`config.mk`:
```
export PLATFORM = ihp-sg13g2
export DESIGN_NAME = trivium_link_host
export DESIGN_NICKNAME = d
export VERILOG_FILES = /design/src/rtl/trivium_link_host.sv
export SDC_FILE = /design/constraint.sdc
export NUM_CORES = 1
export LEC_CHECK = 0
export BUFFER_PORTS_ARGS = -buffer_cell sg13g2_buf_1
export CORE_ASPECT_RATIO = 0.75
export CORE_UTILIZATION = 35
export DETAILED_ROUTE_END_ITERATION = 10
export HOLD_SLACK_MARGIN = 0.08
export SKIP_CTS_REPAIR_TIMING = 1
export SYNTH_ARGS = -nofsm -noshare
export SYNTH_HDL_FRONTEND = slang
export SYNTH_SLANG_ARGS = --single-unit
```
`constraint.sdc`:
```
create_clock -name clk -period 1.57 [get_ports clk]
set_input_delay 0 -clock clk [delete_from_list [all_inputs] [get_ports clk]]
set_output_delay 0 -clock clk [all_outputs]
set_load 0.005 [all_outputs]
```
`src/rtl/trivium_link_host.sv`:
```
// Host-side initiator for the Trivium UART cipher link.
// Sends one plaintext byte as an 8N1 frame (LSB first) and collects the single
// ciphertext byte returned by the core, with a response timeout. The receiver
// runs continuously; bytes outside an outstanding transaction are flagged as stray.
module trivium_link_host #(
   parameter int unsigned CLK_FREQ      = 100000000,
   parameter int unsigned BAUD          = 9600,
   parameter int unsigned TIMEOUT_BYTES = 4
) (
   input  logic       clk,
   input  logic       rst,
   input  logic       req_valid,
   input  logic [7:0] req_data,
   output logic       req_ready,
   output logic       resp_valid,
   output logic [7:0] resp_data,
   output logic       resp_timeout,
   output logic       frame_err,
   output logic       stray,
   output logic       tx,
   input  logic       rx
);

   localparam int unsigned CLKS_PER_BIT = CLK_FREQ / BAUD;
   localparam int unsigned HALF_BIT     = CLKS_PER_BIT / 2;
   localparam int unsigned TIMEOUT_CLKS = TIMEOUT_BYTES * 10 * CLKS_PER_BIT;
   localparam int unsigned CNT_W        = $clog2(TIMEOUT_CLKS + 1);
   localparam int unsigned RCNT_W       = $clog2(CLKS_PER_BIT + 1);

   localparam logic [CNT_W-1:0]  BIT_LAST    = CNT_W'(CLKS_PER_BIT - 1);
   localparam logic [CNT_W-1:0]  TMO_LAST    = CNT_W'(TIMEOUT_CLKS - 1);
   localparam logic [RCNT_W-1:0] R_BIT_LAST  = RCNT_W'(CLKS_PER_BIT - 1);
   localparam logic [RCNT_W-1:0] R_HALF_LAST = RCNT_W'(HALF_BIT - 1);

   // Transmit / transaction FSM
   localparam logic [2:0] S_IDLE      = 3'd0;
   localparam logic [2:0] S_TX_START  = 3'd1;
   localparam logic [2:0] S_TX_DATA   = 3'd2;
   localparam logic [2:0] S_TX_STOP   = 3'd3;
   localparam logic [2:0] S_WAIT_RESP = 3'd4;

   // Receiver FSM
   localparam logic [1:0] R_IDLE  = 2'd0;
   localparam logic [1:0] R_START = 2'd1;
   localparam logic [1:0] R_DATA  = 2'd2;
   localparam logic [1:0] R_STOP  = 2'd3;

   logic [2:0]        state_q, state_d;
   logic [CNT_W-1:0]  cnt_q, cnt_d;
   logic [2:0]        idx_q, idx_d;
   logic [7:0]        data_q, data_d;
   logic              tx_q, tx_d;
   logic              held_q, held_d;
   logic [7:0]        held_data_q, held_data_d;
   logic              resp_valid_q, resp_valid_d;
   logic [7:0]        resp_data_q, resp_data_d;
   logic              resp_timeout_q, resp_timeout_d;
   logic              frame_err_q, frame_err_d;
   logic              stray_q, stray_d;

   logic              rx_meta_q, rx_sync_q, rx_last_q;
   logic [1:0]        rstate_q, rstate_d;
   logic [RCNT_W-1:0] rcnt_q, rcnt_d;
   logic [2:0]        ridx_q, ridx_d;
   logic [7:0]        rshift_q, rshift_d;

   logic              byte_ok;
   logic              accept;
   logic              in_window;

   assign req_ready    = (state_q == S_IDLE) && !rst;
   assign accept       = req_valid && req_ready;
   // The accept cycle itself already belongs to the outstanding window.
   assign in_window    = (state_q != S_IDLE) || accept;

   assign tx           = tx_q;
   assign resp_valid   = resp_valid_q;
   assign resp_data    = resp_data_q;
   assign resp_timeout = resp_timeout_q;
   assign frame_err    = frame_err_q;
   assign stray        = stray_q;

   // Receiver next state: start detect, mid-bit sampling, stop-bit check
   always_comb begin
      rstate_d    = rstate_q;
      rcnt_d      = rcnt_q;
      ridx_d      = ridx_q;
      rshift_d    = rshift_q;
      byte_ok     = 1'b0;
      frame_err_d = 1'b0;
      case (rstate_q)
         R_IDLE: begin
            if (!rx_sync_q && rx_last_q) begin
               rstate_d = R_START;
               rcnt_d   = '0;
            end
         end
         R_START: begin
            if (rcnt_q == R_HALF_LAST) begin
               rcnt_d   = '0;
               ridx_d   = '0;
               // Line back high at mid-start means a glitch, not a frame.
               rstate_d = rx_sync_q ? R_IDLE : R_DATA;
            end else begin
               rcnt_d = rcnt_q + 1'b1;
            end
         end
         R_DATA: begin
            if (rcnt_q == R_BIT_LAST) begin
               rcnt_d   = '0;
               rshift_d = {rx_sync_q, rshift_q[7:1]};
               ridx_d   = ridx_q + 3'd1;
               if (ridx_q == 3'd7) begin
                  rstate_d = R_STOP;
               end
            end else begin
               rcnt_d = rcnt_q + 1'b1;
            end
         end
         R_STOP: begin
            if (rcnt_q == R_BIT_LAST) begin
               rcnt_d   = '0;
               rstate_d = R_IDLE;
               if (rx_sync_q) begin
                  byte_ok = 1'b1;
               end else begin
                  frame_err_d = 1'b1;
               end
            end else begin
               rcnt_d = rcnt_q + 1'b1;
            end
         end
         default: rstate_d = R_IDLE;
      endcase
   end

   // Transaction next state: serialiser, response capture, completion and timeout
   always_comb begin
      state_d        = state_q;
      cnt_d          = cnt_q;
      idx_d          = idx_q;
      data_d         = data_q;
      tx_d           = tx_q;
      held_d         = held_q;
      held_data_d    = held_data_q;
      resp_valid_d   = 1'b0;
      resp_data_d    = resp_data_q;
      resp_timeout_d = 1'b0;
      stray_d        = 1'b0;

      // Only the first good byte of a window is the response.
      if (byte_ok) begin
         if (in_window && !held_q) begin
            held_d      = 1'b1;
            held_data_d = rshift_q;
         end else begin
            stray_d = 1'b1;
         end
      end

      case (state_q)
         S_IDLE: begin
            if (accept) begin
               data_d  = req_data;
               tx_d    = 1'b0;
               cnt_d   = '0;
               state_d = S_TX_START;
            end
         end
         S_TX_START: begin
            if (cnt_q == BIT_LAST) begin
               cnt_d   = '0;
               idx_d   = '0;
               tx_d    = data_q[0];
               state_d = S_TX_DATA;
            end else begin
               cnt_d = cnt_q + 1'b1;
            end
         end
         S_TX_DATA: begin
            if (cnt_q == BIT_LAST) begin
               cnt_d = '0;
               if (idx_q == 3'd7) begin
                  tx_d    = 1'b1;
                  state_d = S_TX_STOP;
               end else begin
                  idx_d = idx_q + 3'd1;
                  tx_d  = data_q[idx_q + 3'd1];
               end
            end else begin
               cnt_d = cnt_q + 1'b1;
            end
         end
         S_TX_STOP: begin
            if (cnt_q == BIT_LAST) begin
               cnt_d   = '0;
               state_d = S_WAIT_RESP;
            end else begin
               cnt_d = cnt_q + 1'b1;
            end
         end
         S_WAIT_RESP: begin
            // A response arriving on the expiry cycle still wins.
            if (held_q || byte_ok) begin
               resp_valid_d = 1'b1;
               resp_data_d  = held_q ? held_data_q : rshift_q;
               held_d       = 1'b0;
               cnt_d        = '0;
               state_d      = S_IDLE;
            end else if (cnt_q == TMO_LAST) begin
               resp_timeout_d = 1'b1;
               cnt_d          = '0;
               state_d        = S_IDLE;
            end else begin
               cnt_d = cnt_q + 1'b1;
            end
         end
         default: state_d = S_IDLE;
      endcase
   end

   // State registers with synchronous reset; rx synchroniser resets to idle-high
   always_ff @(posedge clk) begin
      if (rst) begin
         state_q        <= S_IDLE;
         cnt_q          <= '0;
         idx_q          <= '0;
         data_q         <= '0;
         tx_q           <= 1'b1;
         held_q         <= 1'b0;
         held_data_q    <= '0;
         resp_valid_q   <= 1'b0;
         resp_data_q    <= '0;
         resp_timeout_q <= 1'b0;
         frame_err_q    <= 1'b0;
         stray_q        <= 1'b0;
         rx_meta_q      <= 1'b1;
         rx_sync_q      <= 1'b1;
         rx_last_q      <= 1'b1;
         rstate_q       <= R_IDLE;
         rcnt_q         <= '0;
         ridx_q         <= '0;
         rshift_q       <= '0;
      end else begin
         state_q        <= state_d;
         cnt_q          <= cnt_d;
         idx_q          <= idx_d;
         data_q         <= data_d;
         tx_q           <= tx_d;
         held_q         <= held_d;
         held_data_q    <= held_data_d;
         resp_valid_q   <= resp_valid_d;
         resp_data_q    <= resp_data_d;
         resp_timeout_q <= resp_timeout_d;
         frame_err_q    <= frame_err_d;
         stray_q        <= stray_d;
         rx_meta_q      <= rx;
         rx_sync_q      <= rx_meta_q;
         rx_last_q      <= rx_sync_q;
         rstate_q       <= rstate_d;
         rcnt_q         <= rcnt_d;
         ridx_q         <= ridx_d;
         rshift_q       <= rshift_d;
      end
   end

endmodule

```
# Yosys cells after proc, flatten, opt, wreduce, memory -nomap -nowiden

Index checks and enable logic that the tools add are counted.

$add $sub $neg: 4
Magnitude comparators: 1
Eq/ne operators: 25
Mux-type cells: 50
Bitwise logic cells: 4
Reduce and logical (&&, ||, !) cells: 32

Operator list:

| cell                  | number |
|---|---|
| $mux 19               | 4 |
| $pmux 19 s3           | 1 |
| $mux 14               | 3 |
| $pmux 14 s3           | 1 |
| $mux 3                | 12 |
| $ne 2x2->1 const B    | 11 |
| $add 19x1->19 const B | 1 |
| $eq 19x14->1 const B  | 1 |
| $eq 19x19->1 const B  | 1 |
| $mux 1                | 16 |
| $pmux 3 s5            | 1 |
| $add 14x1->14 const B | 1 |
| $eq 14x13->1 const B  | 1 |
| $eq 14x14->1 const B  | 1 |
| $mux 2                | 6 |
| $pmux 3 s2            | 2 |
| $reduce_and 2->1      | 5 |
| $eq 3x3->1 const B    | 3 |
| $reduce_bool 3->1     | 3 |
| $reduce_or 3->1       | 3 |
| $mux 8                | 1 |
| $pmux 2 s4            | 1 |
| $reduce_and 4->1      | 2 |
| $add 3x1->3 const B   | 2 |
| other kinds (19)      | 33 |

Register bits: 85
Bits of input ports: 12

# Logic depth before layout (Yosys ltp)

Gate-level depths: netlist of the first run.

Depth in word-level cells: 9
Mapped depth: 8
Mapped depth without buffers: 5

# Worst setup path before layout of the first run

OpenSTA, ideal clock, no wires.

Path type: reg-to-reg
Start: reg rcnt_q[8]
End: reg held_data_q[6]
Arrival: 1.093 ns
Data required time: 1.444 ns
Slack: 0.351 ns
Stages on the path, launching flop included: 8
Buffers on the path: 2
Cell sequence: dfrbpq_1 -> buf_16 -> nor2_2 -> nand4_1 -> nor4_2 -> buf_8 -> nand2b_1 -> a21oi_1

Word-level cells in the longest chain between the ends: 4

Ends and longest elaborated chain:

| item                       | line | text |
|---|---|---|
| start: declaration         | 63   | `logic [RCNT_W-1:0] rcnt_q, rcnt_d;` |
| start signal: assignment   | 261  | `rcnt_q <= rcnt_d;` |
| $eq 14x14->1               | 121  | `if (rcnt_q == R_BIT_LAST) begin` |
| $mux 1                     | 121  |  |
| $mux 1                     | 91   | `case (rstate_q)` |
| $reduce_and 2->1 (no line) | n/a  |  |
| end signal: assignment     | 251  | `held_data_q <= held_data_d;` |
| end: declaration           | 54   | `logic [7:0] held_data_q, held_data_d;` |

Every way passes these cells.
A chain may end at the register's enable or synchronous reset.

# Worst setup path after layout of the first run

Start: reg rcnt_q[2]
End: reg rcnt_q[13]

Word-level cells in the longest chain between the ends: 3

Ends and longest elaborated chain:

| item                                  | line |
|---|---|
| $add 14x1->14 (tied with other cells) | 105, 117, 130 |
| $mux 14 (on tied branches)            | 99, 109, 121 |
| $pmux 14 s3 *                         | 91 |

Mark *: on every way between the ends. The rest lies on a longest branch, timed or not.

==> summary.md, run 1 <==
| Metric | Value |
|---|---|
| DRC | `0` |
| Final #Nets | `705` |
| Max-cap violation count | `0` |
| Antenna viol nets, final | `0` |
| WL Metal4 | `approximately 390 um` |
| Port bufs | `25` |
| Max frequency | `approximately 700 MHz` |
| H-Tree Level Count | `4` |
| Max-slew violations | `0` |
| Root buf cell | `buf_8` |
| Total gr overflow | `0` |
| Crit start category | `flop` |
| Vias | `4,291` |
| Status | `complete, but fails checks` |
| Bufs on Longest Clock Path | `2` |
| RR Startpoint | `rcnt_q[2]$_SDFFE_PP0P_` |
| Die Ht | `approximately 170 um` |
| Ys Warns | `1` |
| Setup TNS | `0 ns` |
| Worst slew margin | `0.8718` |
| Peak supply drop | `between 0.01 and 0.015 V` |
| Non-filler cells, final | `~700` |
| Combinational Power Share | `0.081` |
| Initial DRC Count | `300` |
| First-pass GRT wire length | `approximately 26,000 um` |
| Clk slew on worst S/H paths | `approximately 0.030 ns` |
| Syn_area_per_cell | `approximately 16 um^2` |
| Reg power frac | `0.528` |
| Fin crit share | `0.9178` |
| Max-fanout violation count | `1` |
| Prevailing post-synth register cell | `dfrbpq_1` |
| Final setup viols | `0` |
| Pint | `about 4.7 mW` |
| Drt wl/cell | `~23 um` |
| FP Rows | `36` |
| Critical Path RT | `~1.7 ns` |
| Final worst slack | `around 0.13 ns` |
| Placed insts | `roughly 660` |
| I/O pin count | `26` |
| Share of cells above drive strength 1 | `0.03846` |
| Crit Path Max Fanout | `6` |
| Worst Min Path Start | `rst` |
| Pre-antenna DRT Iters | `4` |
| Register area share after synthesis | `0.4655` |
| CTS tree | `built` |
| Static leakage power | `~960 nW` |
| GPL Wtd Cong | `slightly below 0.5` |
| Core ar. | `25,080 um^2` |
| Gr usage total | `0.05725` |
| Final setup skew | `between 0.004 and 0.005 ns` |
| Failing checks | `max-fanout violations` |
| CP arrival | `1.60 ns` |
| Area Growth Syn to Fin | `17.06%` |
| Psw | `about 1.1 mW` |
| Yosys cell types | `36` |
| Synth Instances | `567` |
| RSZ-0062 raised after global routing | `no` |
| Pre-CTS setup slack | `around 0.16 ns` |
| DRT Metal2 WL | `8057 um` |
| Pin count of the biggest net entering global routing | `17` |
| Number of cells on the worst reg-to-reg path | `6` |
| Clk Latency, worst-skew pair | `0.30 ns` |
| Initial Utilization | `0.3567` |
| Crit Path Class | `reg2reg` |
| DP HPWL | `about 12,000 um` |
| Fin. Hold Viols | `0` |
| TritonCTS Sinks | `85` |
| Via/cell ratio | `approximately 6.1` |
| Worst-Margin Slew | `~0.32 ns` |
| Worst setup EP type | `flop` |
| TritonCTS Buffers | `17` |
| # fillers | `about 1.5k` |
| Vias in the first global route | `4,342` |
| #FFs+latches synth | `85` |
| Min Tclk post-route | `1.441 ns` |
| Worst Hold End | `state_q[1]$_SDFFE_PP0P_` |
| Largest cells by area after synthesis | `dfrbpq_1 (47%), a21oi_1 (3.9%), nand2_1 (3.8%)` |
| Total wire length | `15,980 um` |
| Initial antenna violation count | `0` |
| Tap Cells | `0` |
| Clock power frac | `0.391` |
| Metal3 wire len | `roughly 7500 um` |
| Post-Syn Area | `around 8900 um^2` |
| Reg-to-Reg End | `rcnt_q[13]$_SDFFE_PP0P_` |
| Setup slack, reg-to-reg | `~0.13 ns` |
| Hold depth | `3` |
| Top cell type's share of synthesized area | `0.4655` |
| Die Wd | `around 220 um` |
| Largest area contributor in the netlist | `dfrbpq_1` |
| Net Sw Frac | `0.1820` |
| Commonest cells after routing, fill and taps aside | `dfrbpq_1 (85), tiehi (85), buf_1 (64)` |
| # diodes | `0` |
| Pwr/cell area | `between 500 and 600 nW/um^2` |
| Hold Path Class | `in2reg` |
| Die outline area | `around 38,000 um^2` |
## cell families (layout without fill, tap and decap cells)
logic type             after synthesis  in the layout  share of synthesized area
AO/OA/AOI/OAI                       94             94                     0.1050
XOR/XNOR                            23             23                    0.03732
buffers and inverters               71            122                    0.07119
flip-flops                          85             85                     0.4655
multiplexers                        11             11                    0.02454
other                                1             85                  0.0008113
AND/OR/NAND/NOR                    282            282                     0.2957
## flip-flops by register name, summed over array words and instances (netlist names), 2 cells and up
| register | count |
|---|---|
| cnt_q | 19 |
| rcnt_q | 14 |
| data_q | 8 |
| held_data_q | 8 |
| resp_data | 8 |
| rshift_q | 8 |
| idx_q | 3 |
| ridx_q | 3 |
| state_q | 3 |
| rstate_q | 2 |
## cell usage after synthesis, drive strengths merged, types with 9 or more instances
master and n:
o21ai 25, nor3 31, nor2 31, nor2b 18, nand2 48, inv 18
dfrbpq 85, nand4 24, nor4 21, a21oi 38, and2 13, a22oi 19
nand2b 36, nand3 29, buf 53, xor2 9, mux2 10, xnor2 14
## worst max-delay path by stage
stage                                 from                           to  slack (ns)  cells after the start
global route        rcnt_q[2]$_SDFFE_PP0P_    resp_data[4]$_SDFFE_PP0P_        0.03                      6
floorplan           rcnt_q[8]$_SDFFE_PP0P_  held_data_q[6]$_SDFFE_PP0P_        0.35                      7
finish              rcnt_q[2]$_SDFFE_PP0P_      rcnt_q[13]$_SDFFE_PP0P_        0.13                      6
CTS                 rcnt_q[2]$_SDFFE_PP0P_    resp_data[4]$_SDFFE_PP0P_        0.13                      6
global placement     cnt_q[0]$_SDFFE_PP0P_       cnt_q[13]$_SDFFE_PP0P_        0.22                      6
detailed placement  rcnt_q[2]$_SDFFE_PP0P_    resp_data[4]$_SDFFE_PP0P_        0.16                      6
## critical path, stage by stage, from the launching register on
cell and delay (ns):
dfrbpq_1 0.24, nand4_1 0.29, buf_1 0.15, nor3_2 0.19, nand4_1 0.19, nand3b_1 0.14
a22oi_1 0.11
## final cells by class
type | instances | area [um^2] | area share
clock buffer | 17 | 749.3 | 0.07155
multi-input combinational | 410 | 4139 | 0.3952
sequential | 85 | 4164 | 0.3976
timing repair buffer | 76 | 645.9 | 0.06168
inverter | 18 | 97.98 | 0.009356
tie | 85 | 616.9 | 0.05891
clock inverter | 11 | 59.88 | 0.005717
## power groups by stage
stage	combinational [mW]	clock, mW	sequential (mW)
after global placement	0.436	0	3.08
after detailed placement	0.446	0	3.08
after floorplan	0.385	0	3.05
after global routing	0.525	2.40	3.06
final	0.470	2.26	3.06
after CTS	0.449	2.31	3.06
## layer usage
metal   share of wire  GRT usage  vias to the layer above
Metal1              -          -                     2220
Metal2           0.50     0.1323                     1980
Metal3           0.47    0.09946                       89
Metal4          0.024          0                        2
Metal5         0.0014          0                        -
## metrics by stage
step / utilization / total power, mW / cell area, um^2 / hold slack (ns)
5_1_grt: 0.4175 / 5.986 / 10470 / 0.08989
6_report: 0.4175 / 5.789 / 10470 / 0.09322
3_5_place_dp: 0.3788 / 3.528 / 9500 / 0.1703
2_1_floorplan: - / 3.438 / 9556 / 0.1052
3_3_place_gp: 0.3788 / 3.514 / 9500 / 0.1777
4_1_cts: 0.4110 / 5.816 / 10310 / -0.1475
Power figures use the tool's default switching activity.
==> inputs of run 2 (changes only) <==
--- a/config.mk
+++ b/config.mk
@@ -10,6 +10,7 @@
 export CORE_UTILIZATION = 35
 export DETAILED_ROUTE_END_ITERATION = 10
 export HOLD_SLACK_MARGIN = 0.08
+export PLACE_DENSITY = 0.6
 export SKIP_CTS_REPAIR_TIMING = 1
 export SYNTH_ARGS = -nofsm -noshare
 export SYNTH_HDL_FRONTEND = slang
==> run 2 against run 1 <==
The flow still finishes with violations (max-fanout violations). Maximum frequency rose by 4.5%. Clock-buffer cell count did not move. Worst setup slack improved by 0.061 ns. First-iteration DRC count fell by 24%. Clock power barely moved. Sequential share of layout area fell by 0.076 points. Die area did not move. Combinational power fell by 3%. Flip-flop and latch count did not move. Total power fell by 0.45%. Final cell count rose by 0.43%. Critical path type unchanged. Critical endpoint is now cnt_q[13]$_SDFFE_PP0P_. Highest routed layer unchanged.
==> summary.md, run 2 (same netlist as run 1, synthesis figures left out) <==
| Metric | Value |
|---|---|
| RSZ-0062 raised after global routing | `no` |
| Share of cells above drive strength 1 | `0.03688` |
| Initial antenna violation count | `0` |
| Pwr/cell area | `549.2 nW/um^2` |
| DRC | `0` |
| Crit start category | `flop` |
| Root buf cell | `buf_8` |
| Final core occ | `0.4183` |
| Hold Path Class | `in2reg` |
| Pre-CTS setup slack | `about 0.2 ns` |
| CP cell instances | `and4_1, nand4_1, buf_1, nor4_1, xor2_1, and2_1` |
| Final #Nets | `708` |
| Max frequency | `about 720 MHz` |
| Total wire length | `approximately 15,000 um` |
| Vias in the first global route | `between 4k and 5k` |
| Initial DRC Count | `between 200 and 250` |
| Total gr overflow | `0` |
| Vias | `approximately 4.2k` |
| Core ar. | `between 20,000 and 30,000 um^2` |
| Setup TNS | `0 ns` |
| Die Ht | `~170 um` |
| Antenna viol nets, final | `0` |
| FP Rows | `36` |
| Crit path largest cell delay | `0.25 ns` |
| Max-fanout violation count | `1` |
| Drt wl/cell | `~22 um` |
| Crit Path Class | `reg2reg` |
| DP HPWL | `roughly 12,000 um` |
| Final setup skew | `~0.0063 ns` |
| Metal3 wire len | `7355 um` |
| Die Wd | `219.6 um` |
| Final worst slack | `~0.19 ns` |
| Gr usage total | `0.05631` |
| # diodes | `0` |
| Final setup viols | `0` |
| TritonCTS Sinks | `85` |
| Pin count of the biggest net entering global routing | `17` |
| Post-route cell area | `approximately 10,000 um^2` |
| Largest regs | `cnt_q (19), rcnt_q (14)` |
| Worst slew margin | `0.8697` |
| Worst-Margin Slew | `approximately 0.33 ns` |
| Port bufs | `25` |
| Min Tclk post-route | `1.380 ns` |
| Area Growth Syn to Fin | `17.28%` |
| Dpl cell area | `around 9500 um^2` |
| CP arrival | `between 1.5 and 2 ns` |
| TritonCTS Buffers | `17` |
| WL Metal4 | `~370 um` |
| Commonest cells after routing, fill and taps aside | `dfrbpq_1 (85), tiehi (85), buf_1 (68)` |
| Static leakage power | `~950 nW` |
| Most flops, register | `cnt_q` |
| Max-cap violation count | `0` |
| Critical Path RT | `1.75 ns` |
| First-pass GRT wire length | `25,480 um` |
| H-Tree Level Count | `4` |
| Clk slew on worst S/H paths | `~0.030 ns` |
| I/O pin count | `26` |
| Die outline area | `38,090 um^2` |
| GPL Wtd Cong | `0.4738` |
| Initial Utilization | `0.3567` |
| Failing checks | `max-fanout violations` |
| Max-slew violations | `0` |
| # fillers | `1,564` |
| Tap Cells | `0` |
| Fin. Hold Viols | `0` |
| Peak supply drop | `between 0.01 and 0.015 V` |
| DRT Metal2 WL | `~7700 um` |
| Power Total | `just under 6 mW` |
| Clk Latency, worst-skew pair | `~0.30 ns` |
| Bufs on Longest Clock Path | `2` |
| Status | `complete, but fails checks` |
| Max FFs per register | `19` |
| CTS tree | `built` |
| Via/cell ratio | `between 6 and 7` |
| Fin crit share | `0.8787` |
| Slowest CP cell | `dfrbpq_1` |
| Worst setup EP type | `flop` |
| Crit Path Max Fanout | `8` |
| Pre-antenna DRT Iters | `5` |
run 2: cell types whose count changed in the layout (fill, tap and decap cells not counted), sizes merged:
| cell | previous run | this run |
|---|---|---|
| buf | 83 | 86 |
run 2: final timing paths:
check / from / endpoint / slack, ns / cells past startpoint
max: cnt_q[0]$_SDFFE_PP0P_ / cnt_q[13]$_SDFFE_PP0P_ / 0.19 / 6
min: req_valid / tx$_SDFFE_PP1P_ / 0.12 / 4
max reg2reg: cnt_q[0]$_SDFFE_PP0P_ / cnt_q[13]$_SDFFE_PP0P_ / 0.19 / 6
min reg2reg: rx_meta_q$_SDFF_PP1_ / rx_sync_q$_SDFF_PP1_ / 0.28 / 1
run 2: layout make-up:
class                      count  area [um^2]  area share
sequential                    85         4164      0.3969
timing repair buffer          79        665.9     0.06346
multi-input combinational    410         4139      0.3944
inverter                      18        97.98    0.009338
tie                           85        616.9     0.05879
clock buffer                  17        749.3     0.07142
clock inverter                11        59.88    0.005706
run 2: per-layer routing:
metal	part of all wire	track usage
Metal5	0.0020	0
Metal4	0.024	0.0007992
Metal3	0.48	0.09676
Metal2	0.50	0.1307
run 2: where the power goes:
group          internal, mW  switching, mW
Combinational         0.175          0.280
Clock                  1.55          0.704
Sequential             3.01         0.0437
Total                  4.73           1.03
run 2: stage by stage:
step | cells | hold WS (ns)
6_report | 705 | 0.1162
5_1_grt | 705 | 0.1236
4_1_cts | 695 | -0.1457
3_5_place_dp | 667 | 0.1732
3_3_place_gp | 667 | 0.1714
2_1_floorplan | 651 | 0.1052
run 2: worst max-delay path: cells and delay by family (launching register included):
family | cells | cell delay, ns
AND/OR/NAND/NOR | 4 | 0.70
flip-flops | 1 | 0.25
XOR/XNOR | 1 | 0.15
buffers and inverters | 1 | 0.16
==> inputs of run 3 (changes only) <==
==> constraint.sdc (replaced) <==
create_clock -name clk -period 1.7 [get_ports clk]
set_input_delay 0 -clock clk [delete_from_list [all_inputs] [get_ports clk]]
set_output_delay 0 -clock clk [all_outputs]
set_load 0.005 [all_outputs]
==> run 3 against run 2 <==
The flow still finishes with violations (max-fanout violations). Routed wire length up 1.1%. Clock power is 7% lower. Final cell count is 1.1% lower. Sequential share of layout area up 0.23 points. Maximum frequency shrank 4.2%. Sequential power is 7.8% lower. Clock skew decreased by 0.0023 ns. Clock-buffer cell count did not move. Worst hold slack worse by 0.016 ns. First-iteration DRC count up 2.2%. Critical path type unchanged. Largest power group unchanged.
==> summary.md, run 3 (same netlist as run 1, synthesis figures left out) <==
| Metric | Value |
|---|---|
| Status | `complete, but fails checks` |
| Failing checks | `max-fanout violations` |
| Crit Path Max Fanout | `8` |
| Peak supply drop | `about 0.013 V` |
| Max-slew violations | `0` |
| Total gr overflow | `0` |
| CP arrival | `between 1.5 and 2 ns` |
| Drt wl/cell | `approximately 22 um` |
| Max-cap violation count | `0` |
| Crit Path Class | `reg2reg` |
| Pin count of the biggest net entering global routing | `17` |
| Die Wd | `between 200 and 250 um` |
| TritonCTS Buffers | `17` |
| Placed insts | `~660` |
| GPL Wtd Cong | `a little under 0.5` |
| Clk Latency, worst-skew pair | `about 0.30 ns` |
| Initial antenna violation count | `0` |
| CTS tree | `built` |
| Clk slew on worst S/H paths | `0.03 ns` |
| Worst slew margin | `0.8685` |
| Min Tclk post-route | `approximately 1.4 ns` |
| Crit path from | `rcnt_q[2]$_SDFFE_PP0P_` |
| Hold_ws | `0.09978 ns` |
| Initial DRC Count | `between 200 and 250` |
| Number of cells on the worst reg-to-reg path | `6` |
| Max frequency | `around 690 MHz` |
| Final core occ | `0.4159` |
| Worst setup EP type | `flop` |
| Reg-to-Reg End | `resp_data[6]$_SDFFE_PP0P_` |
| Worst Min Path Start | `req_valid` |
| First-pass GRT wire length | `about 26,000 um` |
| I/O pin count | `26` |
| FP Rows | `36` |
| Non-filler cells, final | `around 700` |
| Core ar. | `roughly 25,000 um^2` |
| H-Tree Level Count | `4` |
| Total wire length | `about 16,000 um` |
| Die Ht | `between 150 and 200 um` |
| Worst-Margin Slew | `~0.33 ns` |
| Bufs on Longest Clock Path | `2` |
| Hold Path Class | `in2reg` |
| Max-fanout violation count | `1` |
| Pre-antenna DRT Iters | `4` |
| Critical Path RT | `approximately 1.9 ns` |
| Area Growth Syn to Fin | `16.61%` |
| Largest regs | `cnt_q (19), rcnt_q (14)` |
| Setup slack, reg-to-reg | `approximately 0.26 ns` |
| Antenna viol nets, final | `0` |
| TritonCTS Sinks | `85` |
| Hold depth | `4` |
| DRC | `0` |
| Via/cell ratio | `5.997` |
| Die outline area | `roughly 38,000 um^2` |
| Final setup viols | `0` |
| Port bufs | `25` |
| Setup TNS | `0 ns` |
| Pwr/cell area | `~500 nW/um^2` |
| Final #Nets | `700` |
| RR Startpoint | `rcnt_q[2]$_SDFFE_PP0P_` |
| Max FFs per register | `19` |
| Crit path capture | `resp_data[6]$_SDFFE_PP0P_` |
| Root buf cell | `buf_8` |
| Share of cells above drive strength 1 | `0.03587` |
| Fin crit share | `0.8468` |
| Static leakage power | `955.0 nW` |
| RSZ-0062 raised after global routing | `no` |
| Gr usage total | `0.05664` |
| Fin. Hold Viols | `0` |
| Final setup skew | `approximately 0.0041 ns` |
| Vias | `roughly 4.2k` |
| Crit start category | `flop` |
| DP HPWL | `between 10,000 and 15,000 um` |
| Tap Cells | `0` |
| # diodes | `0` |
| Initial Utilization | `0.3567` |
| Vias in the first global route | `between 4k and 5k` |
| Commonest cells after routing, fill and taps aside | `dfrbpq_1 (85), tiehi (85), buf_1 (61)` |
| Most flops, register | `cnt_q` |
-- run 3: changes by cell type in the layout (fill, tap and decap cells not counted), sizes merged --
cell,change
buf,-8
-- run 3: how the worst min path moves through the flow --
stage / endpoint / slack (ns)
4_1_cts: rx_meta_q$_SDFF_PP1_ / -0.15
2_1_floorplan: rx_meta_q$_SDFF_PP1_ / 0.11
3_5_place_dp: rx_meta_q$_SDFF_PP1_ / 0.17
3_3_place_gp: rx_meta_q$_SDFF_PP1_ / 0.17
6_report: tx$_SDFFE_PP1P_ / 0.1
5_1_grt: tx$_SDFFE_PP1P_ / 0.08
-- run 3: final cells by class --
type                    count  area [um^2]
clock buffers              17        749.3
repair buffers             71        606.0
inverters                  18        97.98
clock inverters            11        59.88
fillers                  1574        14650
multi-input cells         410         4139
flip-flops and latches     85         4164
tie cells                  85        616.9
-- run 3: worst max-delay path, stage by stage (launching register included) --
cell	delay, ns
dfrbpq_1	0.24
and4_1	0.27
and3_1	0.20
a21oi_1	0.13
or3_1	0.21
buf_1	0.16
a22oi_1	0.10
-- run 3: stage by stage --
step | area (um^2) | total power [mW] | setup WS (ns)
floorplan | 9556 | 3.175 | 0.4811
global placement | 9460 | 3.243 | 0.3162
detailed placement | 9460 | 3.250 | 0.2864
CTS | 10270 | 5.359 | 0.2703
global route | 10430 | 5.520 | 0.1346
finish | 10430 | 5.334 | 0.2604
-- run 3: routing by layer --
layer / wire length (um) / vias up / global-route usage
Metal1: - / 2215 / -
Metal2: 8046 / 1913 / 0.1337
Metal3: 7274 / 52 / 0.09622
Metal4: 288 / 0 / 0
Metal5: 0 / - / 0
-- run 3: power by group --
| group | internal [mW] | total, mW | switching [mW] |
|---|---|---|---|
| combinational | 0.160 | 0.424 | 0.264 |
| clock | 1.43 | 2.09 | 0.659 |
| sequential | 2.78 | 2.82 | 0.0392 |
